## src/rtl/mpadd_seq.sv

```systemverilog
// Byte-serial multi-precision add/subtract: one 8-bit addsub processes NBYTES bytes LSB first.
// Optional zero-result flag output rsp_zero is enabled by defining MPADD_ZERO_FLAG_EN.

module mpadd_addsub (
   input  logic [7:0] a,
   input  logic [7:0] b,
   input  logic       is_sub,
   input  logic       is_carry,
   input  logic       cin,
   output logic [7:0] q,
   output logic       cout
);
   logic       c0;
   logic [7:0] bx;
   logic [8:0] sum;

   // Without an explicit carry, subtract needs +1 to form two's complement.
   assign c0   = is_carry ? cin : is_sub;
   assign bx   = is_sub ? ~b : b;
   assign sum  = {1'b0, a} + {1'b0, bx} + {8'b0, c0};
   assign q    = sum[7:0];
   assign cout = sum[8];
endmodule

module mpadd_seq #(
   parameter int NBYTES = 4
) (
   input  logic                clk,
   input  logic                rst_n,
   input  logic                req_valid,
   output logic                req_ready,
   input  logic [8*NBYTES-1:0] req_a,
   input  logic [8*NBYTES-1:0] req_b,
   input  logic                req_sub,
   input  logic                req_carry,
   input  logic                req_cin,
   output logic                rsp_valid,
   input  logic                rsp_ready,
   output logic [8*NBYTES-1:0] rsp_q,
   output logic                rsp_cout,
`ifdef MPADD_ZERO_FLAG_EN
   output logic                rsp_zero,
`endif
   output logic                busy
);
   localparam int W  = 8 * NBYTES;
   localparam int CW = (NBYTES > 1) ? $clog2(NBYTES) : 1;

   typedef enum logic [1:0] {IDLE, RUN, DONE} state_t;

   state_t          state_reg, state_next;
   logic [CW-1:0]   cnt_reg;
   logic [W-1:0]    a_reg, b_reg, q_reg;
   logic            sub_reg, carry_en_reg, cin_reg, c_reg;
   logic            accept, last;
   logic [7:0]      a_bytes [NBYTES];
   logic [7:0]      b_bytes [NBYTES];
   logic [7:0]      q_byte;
   logic            is_carry, byte_cin, byte_cout;

   generate
      for (genvar gi = 0; gi < NBYTES; gi++) begin : g_bytes
         assign a_bytes[gi] = a_reg[8*gi +: 8];
         assign b_bytes[gi] = b_reg[8*gi +: 8];
      end
   endgenerate

   assign accept = req_valid && (state_reg == IDLE);
   assign last   = (cnt_reg == CW'(NBYTES - 1));

   // Byte 0 takes the requested carry mode; later bytes chain the registered carry.
   assign is_carry = (cnt_reg == '0) ? carry_en_reg : 1'b1;
   assign byte_cin = (cnt_reg == '0) ? cin_reg : c_reg;

   mpadd_addsub u_addsub (
      .a        (a_bytes[cnt_reg]),
      .b        (b_bytes[cnt_reg]),
      .is_sub   (sub_reg),
      .is_carry (is_carry),
      .cin      (byte_cin),
      .q        (q_byte),
      .cout     (byte_cout)
   );

   always_comb begin
      state_next = state_reg;
      case (state_reg)
         IDLE:    if (req_valid) state_next = RUN;
         RUN:     if (last) state_next = DONE;
         DONE:    if (rsp_ready) state_next = IDLE;
         default: state_next = IDLE;
      endcase
   end

   always_ff @(posedge clk or negedge rst_n) begin
      if (!rst_n) begin
         state_reg    <= IDLE;
         cnt_reg      <= '0;
         a_reg        <= '0;
         b_reg        <= '0;
         q_reg        <= '0;
         sub_reg      <= 1'b0;
         carry_en_reg <= 1'b0;
         cin_reg      <= 1'b0;
         c_reg        <= 1'b0;
      end else begin
         state_reg <= state_next;
         if (accept) begin
            a_reg        <= req_a;
            b_reg        <= req_b;
            sub_reg      <= req_sub;
            carry_en_reg <= req_carry;
            cin_reg      <= req_cin;
            cnt_reg      <= '0;
         end else if (state_reg == RUN) begin
            c_reg   <= byte_cout;
            cnt_reg <= last ? '0 : cnt_reg + CW'(1);
            for (int i = 0; i < NBYTES; i++) begin
               if (cnt_reg == CW'(i)) q_reg[8*i +: 8] <= q_byte;
            end
         end
      end
   end

`ifdef MPADD_ZERO_FLAG_EN
   // Tracks whether any result byte so far was nonzero.
   logic nz_reg;

   always_ff @(posedge clk or negedge rst_n) begin
      if (!rst_n) begin
         nz_reg <= 1'b0;
      end else if (accept) begin
         nz_reg <= 1'b0;
      end else if (state_reg == RUN) begin
         nz_reg <= nz_reg | (|q_byte);
      end
   end

   assign rsp_zero = (state_reg == DONE) && !nz_reg;
`endif

   assign req_ready = (state_reg == IDLE);
   assign busy      = (state_reg != IDLE);
   assign rsp_valid = (state_reg == DONE);
   assign rsp_q     = q_reg;
   assign rsp_cout  = c_reg;
endmodule

```

## config.mk

```make
export PLATFORM = asap7
export DESIGN_NAME = mpadd_seq
export DESIGN_NICKNAME = d
export VERILOG_FILES = /design/src/rtl/mpadd_seq.sv
export SDC_FILE = /design/constraint.sdc
export NUM_CORES = 1
export LEC_CHECK = 0
export BUFFER_PORTS_ARGS = -buffer_cell BUFx4_ASAP7_75t_R
export CELL_PAD_IN_SITES_DETAIL_PLACEMENT = 0
export CELL_PAD_IN_SITES_GLOBAL_PLACEMENT = 1
export CORE_MARGIN = 1.2
export CORE_UTILIZATION = 47
export CORNER = TC
export DETAILED_ROUTE_END_ITERATION = 8
export PLACE_DENSITY = 0.84
export SLEW_MARGIN = 15
export SYNTH_ARGS = -nofsm -noshare
export SYNTH_HDL_FRONTEND = slang
export SYNTH_SLANG_ARGS = --single-unit
```

## constraint.sdc

```tcl
# times in ps, capacitances in fF
create_clock -name clk -period 620 [get_ports clk]
set_input_delay 62 -clock clk [delete_from_list [all_inputs] [get_ports clk]]
set_output_delay 62 -clock clk [all_outputs]
set_load 5 [all_outputs]
```

==> results by group, run 1 <==
Status
  • Outcome: complete, no violations

Routing
  • DR pass1 iterations: 4
  • DRC violations left: 0
  • Routed wire length: 1.800 mm
  • Via/cell ratio: 6.702
  • 1st-iter DRT viols: 218
  • Via count: 6139
  • Antenna viol nets, final: 0
  • Wire per inst: 1.965 um

Yosys
  • Post-synthesis async set-or-reset flop share: 1.000
  • Area share of xor/xnor cells in the synthesized design: 0.02081
  • Register area share after synthesis: 0.4231
  • Distinct cells, synth: 42
  • Largest area contributor in the netlist: DFFASRHQNx1
  • Compound-Gate Fraction of Synth Area: 0.2990
  • Top cells by count, synth: DFFASRHQNx1, AO21x1, NOR2x1
  • Yosys top cell area share: 0.4231
  • Ys Warns: 1
  • Adder-Cell Fraction of Synth Area: 0.008606
  • Top-count cell post-synth: DFFASRHQNx1
  • Main combinational cell family by area after synthesis: compound AO/OA/AOI/OAI gates
  • Synth Area per Inst: 0.1498 um2
  • Seq cells post-synth: 104
  • Main area contributors after synthesis: DFFASRHQNx1, AO21x1, AO211x2, NOR2x1, NAND2x1
  • Synthesized area: 93.18 um2
  • Post-synthesis simple-gate area fraction: 0.1826
  • Main synth FF type: DFFASRHQNx1
  • Mapped Cells: 622

Clocking
  • CTS max path bufs: 2
  • # Post-CTS Setup Buffers: 0
  • CTS HTree Levels: 3
  • CTS tree: done
  • CTS buffer count: 9
  • TritonCTS Sinks: 104
  • CTS hold repair buffers: 0
  • Post-CTS sizing: 0
  • CTS root buf: BUFx4
  • Worst-path clk slew: 32 ps
  • Worst skew pair latency: 68 ps

Timing
  • Unrepaired setup endpoints after global routing: false
  • FMAX: 1965 MHz
  • Final Hold Viols: 0
  • Slew margin rel.: 0.4289
  • Fin Clk Skew: 5.581 ps
  • Minimum clock period: 508.8 ps
  • Final Max Slew Viols: 0
  • Period utilisation layout: 0.8206
  • Setup TNS: 0 ps
  • Least-Margin Pin Slew: 182.7 ps
  • Final setup vio count: 0

Cells and area
  • Number of inserted diodes: 0
  • Fillcell total: 1036
  • Share of layout cells above drive strength 1: 0.3477
  • Nets: 882
  • Area delta synth->final: 18.71%
  • Final instance area: 110.6 um2

Floorplanning
  • DIE AREA: 271.6 um2
  • IO Pins: 107
  • Placement row count: 51
  • Chip width: 16.48 um
  • Chip height: 16.48 um
  • Core Region: 192.6 um2
  • Initial Util: 0.4838

Placed design
  • DPL Wire Length: 1.382 mm
  • Routability cong.: 0.5661
  • Placed inst area: 108.6 um2
  • Port Buffers: 106

Worst setup path
  • Critical Path Source Type: register
  • Worst EP arrival: 558 ps
  • Critical-path maximum fanout: 25
  • Critical Path Sink Type: register
  • Worst endpoint required time: 669 ps
  • Crit Path Category: reg -> reg

Global route
  • GRT overflow: 0
  • Largest net degree at the start of global routing: 138
  • Overall routing resource usage: 0.08209
  • Vias in the first global route: 5780
  • First-pass GRT wire length: 2.874 mm

Hold path
  • Worst Hold Class: in -> reg

Job
  • MaxCap Viol Count: 0
[metal layers]
layer | global-route usage | routed length (um)
M6 | 0 | 0
M7 | 0 | 0
M3 | 0.1629 | 883
M5 | 0.02591 | 67
M2 | 0.1895 | 708
M4 | 0.02315 | 140
[placed cells by master (no fill, tap or decap), types with 5 or more instances in the layout]
master,synthesis,routed
AND2x2,34,34
AND3x1,5,5
AO211x2,31,31
AO21x1,85,85
AO22x1,7,7
AOI211x1,19,19
BUFx3,2,7
BUFx4,0,115
DFFASRHQNx1,104,104
INVx1,49,49
NAND2x1,52,52
NOR2x1,71,71
OA211x2,16,16
OA21x2,34,34
OR2x2,9,9
OR3x1,10,10
TIEHIx1,1,104
XNOR2x2,9,9
[cell families after synthesis]
| logic type | after synthesis |
|---|---|
| AOI/OAI and AO/OA | 216 |
| buffers and inverters | 93 |
| DFF | 104 |
| other | 1 |
| xor gates and xnor gates | 12 |
| adders and majority gates | 5 |
| and+or+nand+nor | 191 |
[critical path, stage by stage, from the launching register on]
cell         delay [ps]
DFFASRHQNx1         108
BUFx3                58
AND2x2               32
AO21x1               22
OA21x2               27
FAx1                 36
INVx1                23
AO32x1               32
AO33x2               41
AO221x1              39
AO31x2               24
XNOR2x1              20
OA21x2               27
[through the flow]
stage / hold slack [ps] / std cells / util / setup slack [ps]
floorplan: 40.84 / 725 / - / 101.3
global placement: 70.74 / 899 / 0.5637 / 120.4
detailed placement: 70.59 / 899 / 0.5637 / 116.3
CTS: 14.28 / 915 / 0.5721 / 109.0
global route: 10.81 / 916 / 0.5744 / 92.45
finish: 16.48 / 916 / 0.5744 / 111.2
[cell type report]
| class | instances | area [um2] | area share |
|---|---|---|---|
| clock buffers | 10 | 1.094 | 0.009885 |
| repair buffers | 115 | 12.07 | 0.1091 |
| flip-flops and latches | 104 | 39.42 | 0.3564 |
| well taps | 102 | 2.974 | 0.02689 |
| clock inverters | 6 | 0.5249 | 0.004745 |
| inverters | 51 | 2.362 | 0.02135 |
| tie cells | 104 | 4.549 | 0.04112 |
| multi-input cells | 424 | 47.62 | 0.4305 |
[worst paths after layout]
kind	start	endpoint	slack (ps)	cells past startpoint
hold / removal	req_b[17]	b_reg[17]	16	2
max in group asynchronous	rst_n	a_reg[23]	465	2
min in group asynchronous	rst_n	rsp_q[18]	17	1
setup / recovery	cnt_reg[0]	rsp_q[15]	111	12
hold reg to reg	rsp_q[18]	rsp_q[18]	69	2
setup reg to reg	cnt_reg[0]	rsp_q[15]	111	12
Power of run 1 is left out: the tool's default activity adds up to more than one toggle a clock period on the data nets, which glitch-free logic cannot reach.
==> run 2, diff against run 1 <==
- ABC_AREA: default -> 1
- CORE_UTILIZATION: 47 -> 46
- clock period: 620 -> 520 ps (I/O delays scaled with it)
==> results by group, run 2 <==
Routing
  • DRC violations left: 0 (unchanged)
  • DRT M2 WL: 693 um (-2.1%)
  • Via count: 5956 (-3.0%)
  • Antenna viol nets, final: 0 (unchanged)
  • Via/cell ratio: 6.303 (-6.0%)
  • 1st-iter DRT viols: 138 (-37%)
  • DR pass1 iterations: 4 (unchanged)
  • Wire per inst: 1.858 um (-5.4%)
  • M4 WL: 168 um (+20%)
  • Routed wire length: 1.756 mm (-2.4%)
  • M3 routed WL: 834 um (-5.5%)

Yosys
  • Ys Warns: 1 (unchanged)
  • Synthesized area: 88.91 um2 (-4.6%)
  • Seq cells post-synth: 104 (unchanged)
  • Register area share after synthesis: 0.4434 (+0.02033)
  • Synth Area per Inst: 0.1389 um2 (-7.3%)
  • Mapped Cells: 640 (+2.9%)
  • Top-count cell post-synth: NOR2x1
  • Yosys top cell area share: 0.4434 (+0.02033)
  • Top cells by count, synth: NOR2x1, DFFASRHQNx1, INVx1
  • Distinct cells, synth: 34 (-19%)
  • Largest area contributor in the netlist: DFFASRHQNx1
  • Main area contributors after synthesis: DFFASRHQNx1, NOR2x1, AO21x1, AOI21x1, INVx1
  • Post-synthesis async set-or-reset flop share: 1.000 (unchanged)
  • Main synth FF type: DFFASRHQNx1

Floorplanning
  • Placement row count: 50 (-2.0%)
  • IO Pins: 107 (unchanged)
  • Chip width: 16.30 um (-1.1%)
  • Core Region: 186.6 um2 (-3.1%)
  • Initial Util: 0.4764 (-0.007431)
  • Chip height: 16.30 um (-1.1%)
  • DIE AREA: 265.8 um2 (-2.1%)

Clocking
  • CTS buffer count: 9 (unchanged)
  • CTS max path bufs: 2 (unchanged)
  • TritonCTS Sinks: 104 (unchanged)
  • CTS root buf: BUFx4
  • CTS HTree Levels: 3 (unchanged)
  • CTS hold repair buffers: 0 (unchanged)
  • Post-CTS sizing: 0 (unchanged)
  • # Post-CTS Setup Buffers: 0 (unchanged)
  • Worst skew pair latency: 67 ps (about the same)
  • Worst-path clk slew: 29 ps (-3 ps)
  • CTS tree: done

Timing
  • Setup TNS: 0 ps (unchanged)
  • Least-Margin Pin Slew: 220.9 ps (+38.12 ps)
  • Final setup vio count: 0 (unchanged)
  • Minimum clock period: 485.1 ps (-23.71 ps)
  • Final Hold Viols: 0 (unchanged)
  • FMAX: 2062 MHz (+4.9%)
  • Slew margin rel.: 0.3098 (-0.1191)
  • Final Max Slew Viols: 0 (unchanged)
  • Period utilisation layout: 0.9328 (+0.1122)
  • Fin Clk Skew: 5.255 ps (-0.3263 ps)
  • Unrepaired setup endpoints after global routing: false

Hold path
  • Worst Hold Class: in -> reg
  • Hold Crit Start: req_b[4]
  • Hold Crit Depth: 2 (unchanged)

Worst setup path
  • CP Launch Point: cnt_reg[0]
  • Crit Path Category: reg -> reg
  • Worst EP arrival: 535 ps (-23 ps)
  • Critical Path Source Type: register
  • Worst endpoint required time: 570 ps (-100 ps)
  • Reg2reg path depth: 13 (+1)
  • FF-to-FF Start: cnt_reg[0]
  • Critical Path Sink Type: register
  • Critical-path maximum fanout: 18 (-28%)

Job
  • MaxCap Viol Count: 0 (unchanged)

Global route
  • Vias in the first global route: 5777 (-0.052%)
  • GRT overflow: 0 (unchanged)
  • Overall routing resource usage: 0.08276 (+0.0006763)
  • First-pass GRT wire length: 2.865 mm (-0.31%)
  • Largest net degree at the start of global routing: 88 (-36%)

Placed design
  • DPL Wire Length: 1.415 mm (+2.4%)
  • Routability cong.: 0.5653 (-0.14%)
  • Port Buffers: 106 (unchanged)

Status
  • Outcome: complete, no violations

Cells and area
  • Nets: 915 (+3.7%)
  • Share of layout cells above drive strength 1: 0.2118 (-0.1358)
  • Most common cell after layout, fill and taps aside: NOR2x1
  • Most frequent cells in the layout: NOR2x1, BUFx4, DFFASRHQNx1, TIEHIx1, INVx1
  • Area delta synth->final: 19.74%
  • Number of inserted diodes: 0 (unchanged)
  • Fillcell total: 1006 (-2.9%)
-- run 2: final timing paths --
kind / slack, ps / end
max: 35 / rsp_q[12]
min: 8 / b_reg[4]
max reg2reg: 35 / rsp_q[12]
min reg2reg: 69 / rsp_q[26]
max in group asynchronous: 367 / rsp_q[3]
min in group asynchronous: 18 / b_reg[27]
-- run 2: cell type report --
type	instances	area, um2	area share
tap	100	2.916	0.02739
tie	104	4.549	0.04273
sequential	104	39.42	0.3703
clock buffer	11	1.166	0.01096
timing repair buffer	117	11.96	0.1123
clock inverter	3	0.2333	0.002191
inverter	100	4.578	0.04300
multi-input combinational	406	41.64	0.3911
-- run 2: worst max-delay path, cell delays in order, from the launching register on --
cell and delay (ps):
DFFASRHQNx1 97, INVx8 34, NAND2x1 33, OA22x2 39, NAND2x1 12, XOR2x2 30
FAx1 51, FAx1 33, INVx1 26, OAI21x1 16, OAI21x1 19, XOR2x2 38
NAND2x1 15, OA21x2 24
-- run 2: logic make-up after synthesis --
logic type	synth area share
and+or+nand+nor	0.2230
AOI/OAI and AO/OA	0.2299
buffers and inverters	0.08773
DFF	0.4434
xor gates and xnor gates	0.01082
adders and majority gates	0.004592
other	0.0004920
-- run 2: routing by layer --
layer,global-route usage,vias up,share of wire
M7,0,-,0
M6,0,0,0
M5,0.02456,0,0.034
M4,0.02585,51,0.096
M3,0.1588,331,0.47
M2,0.1975,3244,0.39
M1,-,2330,-
-- run 2: stage by stage --
step / cells / utilization / setup slack [ps] / hold slack, ps / instance area (um2)
2_1_floorplan: 743 / - / 84.12 / 30.84 / 93.41
3_3_place_gp: 931 / 0.5630 / 46.33 / 69.89 / 105.1
3_5_place_dp: 931 / 0.5630 / 37.66 / 70.25 / 105.1
4_1_cts: 945 / 0.5705 / 32.53 / 6.263 / 106.5
5_1_grt: 945 / 0.5705 / 13.51 / 2.188 / 106.5
6_report: 945 / 0.5705 / 34.93 / 8.167 / 106.5
Power of run 2 is left out for the same reason.
==> run 3, diff against run 2 <==
- BUFFER_PORTS_ARGS: -buffer_cell BUFx4_ASAP7_75t_R -> -buffer_cell BUFx2_ASAP7_75t_R
==> results by group, run 3 (same netlist as run 2, synthesis figures left out) <==
Cells and area
  • Share of layout cells above drive strength 1: 0.2761 (+0.06425)
  • Most frequent cells in the layout: BUFx2, NOR2x1, DFFASRHQNx1, TIEHIx1, INVx1
  • Number of inserted diodes: 0 (unchanged)
  • Most common cell after layout, fill and taps aside: BUFx2
  • Area delta synth->final: 22.79%
  • Nets: 988 (+8.0%)

Clocking
  • CTS root buf: BUFx4
  • CTS max path bufs: 2 (unchanged)
  • Worst skew pair latency: 68 ps (about the same)
  • CTS buffer count: 9 (unchanged)
  • CTS tree: done
  • Worst-path clk slew: 29 ps (about the same)
  • TritonCTS Sinks: 104 (unchanged)
  • Post-CTS sizing: 0 (unchanged)
  • CTS HTree Levels: 3 (unchanged)
  • # Post-CTS Setup Buffers: 0 (unchanged)
  • CTS hold repair buffers: 65 (+65)

Routing
  • Via/cell ratio: 6.240 (-0.99%)
  • M3 routed WL: 862 um (+3.4%)
  • DR pass1 iterations: 3 (-1)
  • Wire per inst: 1.802 um (-3.0%)
  • Antenna viol nets, final: 0 (unchanged)
  • Via count: 6365 (+6.9%)
  • M4 WL: 169 um (+0.60%)
  • 1st-iter DRT viols: 128 (-7.2%)
  • DRC violations left: 0 (unchanged)
  • Routed wire length: 1.838 mm (+4.7%)
  • DRT M2 WL: 728 um (+5.1%)

Floorplanning
  • IO Pins: 107 (unchanged)
  • Core Region: 186.6 um2 (unchanged)
  • Initial Util: 0.4764 (unchanged)
  • Chip height: 16.30 um (unchanged)
  • DIE AREA: 265.8 um2 (unchanged)
  • Placement row count: 50 (unchanged)
  • Chip width: 16.30 um (unchanged)

Timing
  • FMAX: 2017 MHz (-2.1%)
  • Final setup vio count: 0 (unchanged)
  • Final Max Slew Viols: 0 (unchanged)
  • Minimum clock period: 495.7 ps (+10.60 ps)
  • Slew margin rel.: 0.2264 (-0.08341)
  • Least-Margin Pin Slew: 247.6 ps (+26.69 ps)
  • Fin Clk Skew: 6.202 ps (+0.9469 ps)
  • Period utilisation layout: 0.9532 (+0.02038)
  • Final Hold Viols: 0 (unchanged)
  • Unrepaired setup endpoints after global routing: false
  • Setup TNS: 0 ps (unchanged)

Global route
  • Vias in the first global route: 6118 (+5.9%)
  • Overall routing resource usage: 0.08747 (+0.004707)
  • Gr busiest metal: M2
  • First-pass GRT wire length: 3.005 mm (+4.9%)
  • GR Util M3: 0.1688 (+0.01002)
  • M2 usage: 0.2064 (+0.008907)
  • Largest net degree at the start of global routing: 63 (-28%)
  • M4 usage: 0.02348 (-0.002363)
  • GRT overflow: 0 (unchanged)

Worst setup path
  • Critical Path Source Type: register
  • Critical-path maximum fanout: 18 (unchanged)
  • Worst endpoint required time: 570 ps (about the same)
  • Worst EP arrival: 546 ps (+11 ps)
  • Critical Path Sink Type: register
  • Crit Path Category: reg -> reg

Placed design
  • Routability cong.: 0.5772 (+2.1%)
  • Port Buffers: 106 (unchanged)
  • DPL Wire Length: 1.461 mm (+3.3%)

Job
  • MaxCap Viol Count: 0 (unchanged)

Status
  • Outcome: complete, no violations

Hold path
  • Worst Hold Class: in -> reg
[run 3: changes by cell type in the layout (fill, tap and decap cells not counted)]
cell	previous run	this run
INVx6	0	1
BUFx4	115	9
BUFx10	1	2
BUFx2	1	173
BUFx3	9	16
INVx4	1	0
BUFx6f	1	2
[run 3: critical path, cell delays in order (launching register included)]
cell	delay, ps
DFFASRHQNx1	105
INVx8	36
NAND2x1	33
OA22x2	38
NAND2x1	12
XOR2x2	30
FAx1	51
FAx1	34
INVx1	27
OAI21x1	16
OAI21x1	19
XOR2x2	37
NAND2x1	14
OA21x2	24
[run 3: area by class of cell]
cell class,count,area (um2)
Fill cell,1002,77.45
Inverter,100,4.578
Timing Repair Buffer,190,14.23
Clock buffer,13,1.575
Multi-Input combinational cell,406,41.64
Clock inverter,3,0.2624
Tap cell,100,2.916
Tie cell,104,4.549
Sequential cell,104,39.42
[run 3: routing by layer]
| layer | up-vias | part of all wire |
|---|---|---|
| M7 | - | 0 |
| M6 | 0 | 0 |
| M5 | 0 | 0.042 |
| M4 | 52 | 0.092 |
| M3 | 336 | 0.47 |
| M2 | 3499 | 0.40 |
| M1 | 2478 | - |
[run 3: through the flow]
step	instance area, um2	hold slack [ps]	util	instances	setup WS [ps]
2_1_floorplan	93.41	30.84	-	743	84.12
3_3_place_gp	102.5	69.90	0.5490	937	36.58
3_5_place_dp	102.5	70.09	0.5490	937	25.66
4_1_cts	109.0	0.1808	0.5842	1018	24.28
5_1_grt	109.2	2.763	0.5850	1020	5.079
6_report	109.2	6.848	0.5850	1020	24.33
[run 3: path summary, 6_finish.rpt]
check | startpoint | endpoint | slack [ps] | cells after the start
worst max-delay path | cnt_reg[0] | rsp_q[28] | 24 | 13
worst min-delay path | rsp_ready | state_reg[1] | 7 | 3
worst max register to register | cnt_reg[0] | rsp_q[28] | 24 | 13
worst min register to register | rsp_q[15] | rsp_q[15] | 69 | 3
max in group asynchronous | rst_n | a_reg[30] | 374 | 2
min in group asynchronous | rst_n | b_reg[27] | 9 | 1
Power of run 3 is left out for the same reason.
